## config.mk

```make
export PLATFORM = asap7
export DESIGN_NAME = wb_bus_arbiter_flat
export DESIGN_NICKNAME = d
export VERILOG_FILES = /design/src/rtl/wb_bus_arbiter_if.sv /design/src/rtl/wb_bus_arbiter.sv /design/src/flat_wrapper.sv
export SDC_FILE = /design/constraint.sdc
export NUM_CORES = 1
export LEC_CHECK = 0
export ABC_AREA = 1
export BUFFER_PORTS_ARGS = -buffer_cell BUFx2_ASAP7_75t_R
export CAP_MARGIN = 25
export CORE_AREA = 1 1 8.9 9.1
export CORNER = WC
export DETAILED_ROUTE_END_ITERATION = 8
export DIE_AREA = 0 0 9.9 10.1
export HOLD_SLACK_MARGIN = 2.0
export PLACE_DENSITY = 0.8
export SETUP_SLACK_MARGIN = 15.0
export SLEW_MARGIN = 20
export SYNTH_ARGS = -nofsm -noshare
export SYNTH_HDL_FRONTEND = slang
export SYNTH_SLANG_ARGS = --single-unit
```

## constraint.sdc

```tcl
# times in ps, capacitances in fF
create_clock -name clk_i -period 390 [get_ports clk_i]
set_input_delay 19.5 -clock clk_i [delete_from_list [all_inputs] [get_ports clk_i]]
set_output_delay 19.5 -clock clk_i [all_outputs]
set_load 1 [all_outputs]
```

## src/rtl/wb_bus_arbiter_if.sv

```systemverilog
// Shared Wishbone bus bundle between the masters, the round-robin arbiter and
// the slave fabric. The arbiter takes the slave modport; the environment takes master.
interface wb_bus_arbiter_if #(
    parameter int NUM_MASTERS   = 3,
    parameter int ADDRESS_WIDTH = 16,
    parameter int DATA_WIDTH    = 8,
    parameter int DATA_BYTES    = 1
);
    logic [NUM_MASTERS-1:0]               m_cyc_i;
    logic [NUM_MASTERS-1:0]               m_stb_i;
    logic [NUM_MASTERS-1:0]               m_we_i;
    logic [NUM_MASTERS*ADDRESS_WIDTH-1:0] m_adr_i;
    logic [NUM_MASTERS*DATA_WIDTH-1:0]    m_dat_i;
    logic [NUM_MASTERS*DATA_BYTES-1:0]    m_sel_i;
    logic [NUM_MASTERS*3-1:0]             m_cti_i;
    logic [NUM_MASTERS-1:0]               m_gnt_o;
    logic [NUM_MASTERS-1:0]               m_ack_o;
    logic [NUM_MASTERS-1:0]               m_err_o;
    logic [DATA_WIDTH-1:0]                m_dat_o;
    logic                                 s_cyc_o;
    logic                                 s_stb_o;
    logic                                 s_we_o;
    logic [ADDRESS_WIDTH-1:0]             s_adr_o;
    logic [DATA_WIDTH-1:0]                s_dat_o;
    logic [DATA_BYTES-1:0]                s_sel_o;
    logic [2:0]                           s_cti_o;
    logic [DATA_WIDTH-1:0]                s_dat_i;
    logic                                 s_ack_i;

    modport slave (
        input  m_cyc_i, m_stb_i, m_we_i, m_adr_i, m_dat_i, m_sel_i, m_cti_i,
        input  s_dat_i, s_ack_i,
        output m_gnt_o, m_ack_o, m_err_o, m_dat_o,
        output s_cyc_o, s_stb_o, s_we_o, s_adr_o, s_dat_o, s_sel_o, s_cti_o
    );

    modport master (
        output m_cyc_i, m_stb_i, m_we_i, m_adr_i, m_dat_i, m_sel_i, m_cti_i,
        output s_dat_i, s_ack_i,
        input  m_gnt_o, m_ack_o, m_err_o, m_dat_o,
        input  s_cyc_o, s_stb_o, s_we_o, s_adr_o, s_dat_o, s_sel_o, s_cti_o
    );
endinterface

```

## src/rtl/wb_bus_arbiter.sv

```systemverilog
// Round-robin arbiter sharing one Wishbone slave bus among NUM_MASTERS masters,
// with a stall watchdog that frees the bus when a slave never acks.
module wb_bus_arbiter #(
    parameter int NUM_MASTERS   = 3,
    parameter int ADDRESS_WIDTH = 16,
    parameter int DATA_WIDTH    = 8,
    parameter int DATA_BYTES    = 1,
    parameter int MAX_WAIT      = 16
) (
    input logic             clk_i,
    input logic             rst_ni,
    wb_bus_arbiter_if.slave bus
);
    localparam int OWNER_W = (NUM_MASTERS > 1) ? $clog2(NUM_MASTERS) : 1;
    localparam int WAIT_W  = $clog2(MAX_WAIT);
    localparam logic [OWNER_W-1:0] LAST_AT_RESET = OWNER_W'(NUM_MASTERS - 1);
    localparam logic [WAIT_W-1:0]  WAIT_LIMIT    = WAIT_W'(MAX_WAIT - 1);

    typedef enum logic {
        IDLE,
        GRANT
    } state_t;

    state_t                   state;
    logic [OWNER_W-1:0]       owner;
    logic [OWNER_W-1:0]       last_owner;
    logic [WAIT_W-1:0]        wait_cnt;
    logic [NUM_MASTERS-1:0]   gnt_q;
    logic [NUM_MASTERS-1:0]   err_q;
    logic [OWNER_W-1:0]       rr_winner;

    logic                     owner_cyc;
    logic                     owner_stb;
    logic                     owner_we;
    logic [ADDRESS_WIDTH-1:0] owner_adr;
    logic [DATA_WIDTH-1:0]    owner_dat;
    logic [DATA_BYTES-1:0]    owner_sel;
    logic [2:0]               owner_cti;
    logic                     slave_stb;
    logic [NUM_MASTERS-1:0]   ack_route;

    // First requester at offset 1, 2, ... N from the last owner; scanning the
    // offsets backwards lets the smallest offset overwrite the others.
    function automatic logic [OWNER_W-1:0] rr_pick(
        input logic [NUM_MASTERS-1:0] req,
        input logic [OWNER_W-1:0]     last
    );
        logic [OWNER_W-1:0] pick;
        pick = last;
        for (int off = NUM_MASTERS; off >= 1; off--) begin
            for (int k = 0; k < NUM_MASTERS; k++) begin
                if (req[k] && (k == (int'(last) + off) % NUM_MASTERS)) begin
                    pick = OWNER_W'(k);
                end
            end
        end
        return pick;
    endfunction

    assign rr_winner = rr_pick(bus.m_cyc_i, last_owner);

    // NOTE: every always_comb output gets a default first so no path leaves it
    // unassigned; otherwise synthesis infers a latch.
    always_comb begin
        owner_cyc = 1'b0;
        owner_stb = 1'b0;
        owner_we  = 1'b0;
        owner_adr = '0;
        owner_dat = '0;
        owner_sel = '0;
        owner_cti = '0;
        for (int k = 0; k < NUM_MASTERS; k++) begin
            if (state == GRANT && owner == OWNER_W'(k)) begin
                owner_cyc = bus.m_cyc_i[k];
                owner_stb = bus.m_stb_i[k];
                owner_we  = bus.m_we_i[k];
                owner_adr = bus.m_adr_i[k*ADDRESS_WIDTH +: ADDRESS_WIDTH];
                owner_dat = bus.m_dat_i[k*DATA_WIDTH +: DATA_WIDTH];
                owner_sel = bus.m_sel_i[k*DATA_BYTES +: DATA_BYTES];
                owner_cti = bus.m_cti_i[k*3 +: 3];
            end
        end
    end

    assign slave_stb = owner_cyc & owner_stb;

    // Acks pass straight through to the owner only, adding no latency.
    always_comb begin
        ack_route = '0;
        for (int k = 0; k < NUM_MASTERS; k++) begin
            ack_route[k] = bus.s_ack_i & slave_stb & (owner == OWNER_W'(k));
        end
    end

    assign bus.s_cyc_o = owner_cyc;
    assign bus.s_stb_o = slave_stb;
    assign bus.s_we_o  = owner_we;
    assign bus.s_adr_o = owner_adr;
    assign bus.s_dat_o = owner_dat;
    assign bus.s_sel_o = owner_sel;
    assign bus.s_cti_o = owner_cti;
    assign bus.m_ack_o = ack_route;
    assign bus.m_dat_o = bus.s_dat_i;
    assign bus.m_gnt_o = gnt_q;
    assign bus.m_err_o = err_q;

    // Bus outputs are decoded from state, so the async reset clears them at once.
    // NOTE: sequential state uses non-blocking assignments so every register
    // samples pre-edge values regardless of statement order.
    always_ff @(posedge clk_i or negedge rst_ni) begin
        if (!rst_ni) begin
            state      <= IDLE;
            owner      <= '0;
            last_owner <= LAST_AT_RESET;
            wait_cnt   <= '0;
            gnt_q      <= '0;
            err_q      <= '0;
        end else begin
            err_q <= '0;
            case (state)
                IDLE: begin
                    wait_cnt <= '0;
                    if (|bus.m_cyc_i) begin
                        owner <= rr_winner;
                        gnt_q <= NUM_MASTERS'(1) << rr_winner;
                        state <= GRANT;
                    end
                end
                GRANT: begin
                    if (!owner_cyc) begin
                        state      <= IDLE;
                        gnt_q      <= '0;
                        last_owner <= owner;
                        wait_cnt   <= '0;
                    end else if (slave_stb && !bus.s_ack_i) begin
                        if (wait_cnt == WAIT_LIMIT) begin
                            // Stalled slave: flag the owner and let it re-compete.
                            err_q      <= gnt_q;
                            state      <= IDLE;
                            gnt_q      <= '0;
                            last_owner <= owner;
                            wait_cnt   <= '0;
                        end else begin
                            wait_cnt <= wait_cnt + 1'b1;
                        end
                    end else begin
                        wait_cnt <= '0;
                    end
                end
                default: state <= IDLE;
            endcase
        end
    end
endmodule

```

## src/flat_wrapper.sv

```systemverilog
// flat-port wrapper written by rule: the top's interface ports become plain ports
module wb_bus_arbiter_flat 
#(
    parameter int NUM_MASTERS   = 3,
    parameter int ADDRESS_WIDTH = 16,
    parameter int DATA_WIDTH    = 8,
    parameter int DATA_BYTES    = 1,
    parameter int MAX_WAIT      = 16
)
  (clk_i, rst_ni, bus_m_cyc_i, bus_m_stb_i, bus_m_we_i, bus_m_adr_i, bus_m_dat_i, bus_m_sel_i, bus_m_cti_i, bus_s_dat_i, bus_s_ack_i, bus_m_gnt_o, bus_m_ack_o, bus_m_err_o, bus_m_dat_o, bus_s_cyc_o, bus_s_stb_o, bus_s_we_o, bus_s_adr_o, bus_s_dat_o, bus_s_sel_o, bus_s_cti_o);
  wb_bus_arbiter_if #(.NUM_MASTERS(NUM_MASTERS), .ADDRESS_WIDTH(ADDRESS_WIDTH), .DATA_WIDTH(DATA_WIDTH), .DATA_BYTES(DATA_BYTES)) bus_i ();
  input logic clk_i;
  input logic rst_ni;
  input wire logic [$bits(bus_i.m_cyc_i)-1:0] bus_m_cyc_i;
  input wire logic [$bits(bus_i.m_stb_i)-1:0] bus_m_stb_i;
  input wire logic [$bits(bus_i.m_we_i)-1:0] bus_m_we_i;
  input wire logic [$bits(bus_i.m_adr_i)-1:0] bus_m_adr_i;
  input wire logic [$bits(bus_i.m_dat_i)-1:0] bus_m_dat_i;
  input wire logic [$bits(bus_i.m_sel_i)-1:0] bus_m_sel_i;
  input wire logic [$bits(bus_i.m_cti_i)-1:0] bus_m_cti_i;
  input wire logic [$bits(bus_i.s_dat_i)-1:0] bus_s_dat_i;
  input wire logic [$bits(bus_i.s_ack_i)-1:0] bus_s_ack_i;
  output wire logic [$bits(bus_i.m_gnt_o)-1:0] bus_m_gnt_o;
  output wire logic [$bits(bus_i.m_ack_o)-1:0] bus_m_ack_o;
  output wire logic [$bits(bus_i.m_err_o)-1:0] bus_m_err_o;
  output wire logic [$bits(bus_i.m_dat_o)-1:0] bus_m_dat_o;
  output wire logic [$bits(bus_i.s_cyc_o)-1:0] bus_s_cyc_o;
  output wire logic [$bits(bus_i.s_stb_o)-1:0] bus_s_stb_o;
  output wire logic [$bits(bus_i.s_we_o)-1:0] bus_s_we_o;
  output wire logic [$bits(bus_i.s_adr_o)-1:0] bus_s_adr_o;
  output wire logic [$bits(bus_i.s_dat_o)-1:0] bus_s_dat_o;
  output wire logic [$bits(bus_i.s_sel_o)-1:0] bus_s_sel_o;
  output wire logic [$bits(bus_i.s_cti_o)-1:0] bus_s_cti_o;
  assign bus_i.m_cyc_i = bus_m_cyc_i;
  assign bus_i.m_stb_i = bus_m_stb_i;
  assign bus_i.m_we_i = bus_m_we_i;
  assign bus_i.m_adr_i = bus_m_adr_i;
  assign bus_i.m_dat_i = bus_m_dat_i;
  assign bus_i.m_sel_i = bus_m_sel_i;
  assign bus_i.m_cti_i = bus_m_cti_i;
  assign bus_i.s_dat_i = bus_s_dat_i;
  assign bus_i.s_ack_i = bus_s_ack_i;
  assign bus_m_gnt_o = bus_i.m_gnt_o;
  assign bus_m_ack_o = bus_i.m_ack_o;
  assign bus_m_err_o = bus_i.m_err_o;
  assign bus_m_dat_o = bus_i.m_dat_o;
  assign bus_s_cyc_o = bus_i.s_cyc_o;
  assign bus_s_stb_o = bus_i.s_stb_o;
  assign bus_s_we_o = bus_i.s_we_o;
  assign bus_s_adr_o = bus_i.s_adr_o;
  assign bus_s_dat_o = bus_i.s_dat_o;
  assign bus_s_sel_o = bus_i.s_sel_o;
  assign bus_s_cti_o = bus_i.s_cti_o;
  wb_bus_arbiter #(.NUM_MASTERS(NUM_MASTERS), .ADDRESS_WIDTH(ADDRESS_WIDTH), .DATA_WIDTH(DATA_WIDTH), .DATA_BYTES(DATA_BYTES), .MAX_WAIT(MAX_WAIT)) u_core (.clk_i(clk_i), .rst_ni(rst_ni), .bus(bus_i));
endmodule
```

# Word-level counts from Yosys, hierarchy flattened
# Index checks and enable logic that the tools add are counted.
# classes
n_addsub,4
div_mod_pow,3
n_eq_ne,14
n_shift,1
mux,51
n_bitwise,6
reduce_logical,22
# op_table
operator,count
$eq A2 B32 Y1 const A,3
$eq A3 B32 Y1 const A,3
$logic_not A32 Y1,3
$mod A32 B3 Y32 const B,3
$mux W16,3
$mux W3,11
$mux W2,12
$mux W8,3
$mux W1,16
$logic_and A1 B1 Y1,13
$mux W4,3
$pmux W4 S2,1
$add A2 B2 Y3 const B,2
$ne A3 B3 Y1 const B,2
$pmux W3 S2,1
$reduce_and A3 Y1,2
$and A1 B1 Y1,5
$add A4 B1 Y4 const B,1
$eq A4 B4 Y1 const B,1
$ne A2 B2 Y1 const B,2
$add A2 B1 Y3 const B,1
$reduce_or A3 Y1,1
$shl A1 B2 Y3 const A,1
$eq A2 B1 Y1 const B,1
7 further kinds,7
# word_totals
reg_bits,15
out_inout_bits,48

# Logic depth before layout (Yosys ltp)
# logic_depth
word_depth,16
mapped_depth,9
ltp_nobuf,9

# Worst setup path after synthesis
# No wires, ideal clock.
# synth_timing
path_type,reg-to-reg
from,register u_core.owner[0]
to,register u_core.gnt_q[0] (netlist: u_core.bus.m_gnt_o[0])
setup_ps,37.2
t_arrival_ps,396.4
slack_ps,-43.6
stages_incl_launch_ff,9
n_path_buf,0
synth_period_minus_slack_ps,433.6
path_cell_list,DFFASRHQNx1 > NAND2x1 > NOR2x2 > NAND2x1 > NAND3x2 > AO31x2 > NAND2x2 > AOI21x1 > NOR2x2
# synth_between
elab_chain_cells,9
word_cells_on_any_way,19
cone_classes,4 x eq/ne; 8 x mux; 1 x bitwise; 6 x reduce/logical
# synth_lines
element,line_no,rtl
start: declaration,wb_bus_arbiter.sv:25,logic [OWNER_W-1:0] owner;
start signal: assignment,wb_bus_arbiter.sv:124,owner <= rr_winner;
$logic_not A2 Y1,wb_bus_arbiter.sv:73,if (state == GRANT && owner == OWNER_W'(k)) begin
$logic_and A1 B1 Y1,wb_bus_arbiter.sv:73,
$mux W1 (3 in a row),wb_bus_arbiter.sv:73,
$and A1 B1 Y1,wb_bus_arbiter.sv:85,assign slave_stb = owner_cyc & owner_stb;
$logic_and A1 B1 Y1,wb_bus_arbiter.sv:135,end else if (slave_stb && !bus.s_ack_i) begin
$ne A3 B3 Y1 (no line),-,
$reduce_and A3 Y1 (no line),-,
end signal: assignment,wb_bus_arbiter.sv:125,gnt_q <= NUM_MASTERS'(1) << rr_winner;
end: declaration,wb_bus_arbiter.sv:28,logic [NUM_MASTERS-1:0] gnt_q;
# Parallel ways exist; a longest one is shown, timed or not.
# A chain may end at the register's enable or synchronous reset.

# Worst setup path in the final report
# layout_timing
from,register u_core.owner[1]
to,output bus_m_ack_o[0]
# layout_between
elab_chain_cells,8
word_cells_on_any_way,15
cone_classes,2 x eq/ne; 6 x mux; 3 x bitwise; 4 x reduce/logical
# layout_lines
element,line_no,rtl
$logic_not A2 Y1,"wb_bus_arbiter.sv:73, wb_bus_arbiter.sv:91",
$logic_and A1 B1 Y1,wb_bus_arbiter.sv:73,
$mux W1 (3 in a row),wb_bus_arbiter.sv:73,
$and A1 B1 Y1,wb_bus_arbiter.sv:85,
$and A1 B1 Y1,wb_bus_arbiter.sv:91,ack_route[k] = bus.s_ack_i & slave_stb & (owner == OWNER_W'(k));
$and A1 B1 Y1 (*),wb_bus_arbiter.sv:91,
end: declaration,flat_wrapper.sv:24,output wire logic [$bits(bus_i.m_ack_o)-1:0] bus_m_ack_o;
# Mark *: on every way between the ends. The rest lies on a longest branch, timed or not.

==> results.toml <==
[timing]
period_minus_slack_ps = 474
hold_violations = 0
clock_skew_ps = 5.63
fmax_mhz = 2110
tightest_slew_ps = 102
rsz0062_at_grt = "yes"
fin_ws_ps = -83.6
final.setup.tns_ps = -2951
finalMaxSlewViolations = 0
setup_viol = 47
maxSlewHeadroom_pct = 68.0
post-route-period-util_pct = 121

[logic_synthesis]
avgSynthCellArea_um2 = 0.127
yosys.area.top_type = "DFFASRHQNx1"
synthFlopType = "DFFASRHQNx1"
ys_warn_count = 1
synth_cells = 175
syn-cell-area_um2 = 22.2
synth.yosys.seq_area_share_pct = 25.6
async_flop_share_pct = 100
synthTopCellsByCount = "33 x AND2x2, 29 x AO221x1, 19 x INVx1, 15 x BUFx2, 15 x DFFASRHQNx1"
synth_most_common_cell = "AND2x2"
synthDistinctLibCells = 28
ys_ff_latch = 15
synthTopCellsByArea = "DFFASRHQNx1 26%, AO221x1 19%, AND2x2 13%"
synth.top_cell.area_share_pct = 25.6

[outcome]
outcome = "complete, but fails checks"
violations = "setup timing"

[placed_design]
dp.cells = 380
place_hpwl_um = 598
gp_congestion = 0.577
io_buffers = 135
dpl_cell_area_um2 = 34.4

[detailed_routing]
num_vias = 2364
drt-pass1-iter-count = 4
ant_nets = 0
wl_m4_um = 95
drc = 0
drt-m2-wl_um = 242
post_drt_wl_per_cell_um = 1.82
viasPerCell = 5.97
wl_m3_um = 316
drt_iter0_markers = 112
drt_wl_total_um = 720

[power]
power.leakage_nw = 452
peakVddDrop_mv = 2.92
power.density_nw_per_um2 = 9660
totalPowerFinal_uw = 352

[floorplanning]
ios = 152
core_um2 = 61.3
initial_utilization_pct = 36.2
fp.dieW_um = 9.90
rows = 29
die_area_um2 = 100
floorplan.die.height_um = 10.1

[critical_path]
crit_chain = "INVx2 -> NAND2x2 -> NOR2x2 -> NAND2x2 -> NAND3x2 -> BUFx6f -> AND3x4 -> AND3x2 -> BUFx3"
cp_slowest_cell = "DFFASRHQNx1"
critPathMaxStageDelay_ps = 131
worst-setup-path-type = "flip-flop to primary output"
cp.required_ps = 371
cp-end-kind = "primary output"
worst_path_most_repeated_cell = "NAND2x2"
arrival_ps = 454
cpLargestDelayFamily = "simple AND/OR/NAND/NOR gates"
cp_max_fo = 4
path_buf_inv = 3
critPathLaunchType = "flip-flop"

[final_layout]
nFillCells = 318
antenna_cells = 0
syn_to_final_growth_pct = 63.8
finish.utilization_pct = 59.4
final_cell_area_um2 = 36.4
final_cells = 396
drive_gt1_share_pct = 65.7
nNetsFinal = 443

[global_route]
grt_pass1_wl_um = 1100
grt_pass1_vias = 2246
grt_start_max_net_pins = 30
grtUsageTotal_pct = 8.49
grt_overflow = 0

[clock_tree]
insertion_delay_ps = 66
clkSinkCount = 15
cts-buffers-inserted = 3
cts_buffer_depth = 2
cts-root-buf = "BUFx2"
clkSlewWorstSetupHoldPaths_ps = 49
cts_tree = "built"
htree_levels = 1

[job]
cap_violations = 0

[min_path]
hold_class = "input pin to async pin"
==> through the flow <==
stage	hold slack, ps	setup WS [ps]
after floorplan	-23.3	-35.9
after global placement	37.6	-18.7
after detailed placement	37.6	-22.2
after CTS	21.6	-81.5
after global routing	20.0	-100
final	19.5	-83.6
==> flip-flops by register name (all words and copies together) (netlist names) <==
| register | count |
|---|---|
| u_core.state | 1 |
| u_core.wait_cnt | 4 |
| u_core.bus.m_err_o | 3 |
| u_core.last_owner | 2 |
| u_core.owner | 2 |
| u_core.bus.m_gnt_o | 3 |
==> routing by layer <==
layer | share of wire, % | global-route usage (%) | vias to the layer above
M1 | - | - | 915
M2 | 34 | 17.8 | 1166
M3 | 44 | 16.2 | 199
M4 | 13 | 3.85 | 82
M5 | 9.0 | 3.84 | 2
M6 | 0 | 0.0648 | 0
M7 | 0 | 0 | -
==> logic make-up (layout without fill, tap and decap cells) <==
logic type / Yosys count / in the layout / share of synthesized area, %
xor+xnor: 1 / 1 / 0.722
other cells: 1 / 15 / 0.197
buf+inv: 40 / 189 / 11.3
simple gates: 76 / 76 / 36.1
flops: 15 / 15 / 25.6
compound gates: 42 / 42 / 26.1
==> final cells by class <==
cell class | instances | area [µm²] | area share, %
clock buffer | 3 | 0.219 | 0.601
clock inverter | 1 | 0.0875 | 0.240
inverter | 22 | 1.04 | 2.84
multi-input combinational | 119 | 14.4 | 39.6
sequential | 15 | 5.69 | 15.6
tap | 58 | 1.69 | 4.65
tie | 15 | 0.656 | 1.80
timing repair buffer | 163 | 12.6 | 34.7
==> tightest hold or removal path, stage by stage <==
cell and delay, ps:
BUFx2 19, BUFx2 23, BUFx2 23, BUFx2 57
==> final timing paths <==
check                                           start               endpoint  slack, ps  depth (start not counted)
max in group asynchronous                      rst_ni   u_core.last_owner[1]        307                          4
worst min register to register  u_core.bus.m_gnt_o[1]  u_core.bus.m_gnt_o[1]         82                          1
worst min-delay path                           rst_ni  u_core.bus.m_gnt_o[2]         19                          4
min in group clk_i                        bus_s_ack_i  u_core.bus.m_err_o[1]         34                          4
worst max-delay path                  u_core.owner[1]         bus_m_ack_o[0]        -84                          9
worst max register to register        u_core.owner[0]  u_core.bus.m_gnt_o[0]        -73                         12
==> layout by cell type (no fill, tap or decap), types with 2 or more instances in the layout <==
cell	n
NOR2x1	4
TIEHIx1	15
NAND2x1	8
INVx1	19
OR3x1	2
AND3x1	9
AO221x1	29
AND2x2	31
BUFx3	11
BUFx6f	8
INVx4	2
AND3x2	2
NOR3x2	2
INVx2	2
NAND2x2	7
AND2x4	2
AND3x4	2
NOR3x1	3
NOR2x2	3
DFFASRHQNx1	15
AO21x1	5
OAI21x1	4
BUFx2	147
==> power breakdown <==
group / total, mW / switching [mW] / internal (mW)
logic: 0.285 / 0.133 / 0.152
registers: 0.0466 / 0.00707 / 0.0395
clock network: 0.0202 / 0.0129 / 0.00725
total: 0.352 / 0.153 / 0.199
==> repair_timing <==
item / 4_1_cts / 5_1_grt
hold buffers: 3 / 0
pin swaps: 10 / 7
setup buffers: 6 / 3
endpoints found under the hold margin: 15 / 0
endpoints found under the setup margin: 46 / 47
gates resized for setup: 17 / 8
(Power assumes the default switching activity.)
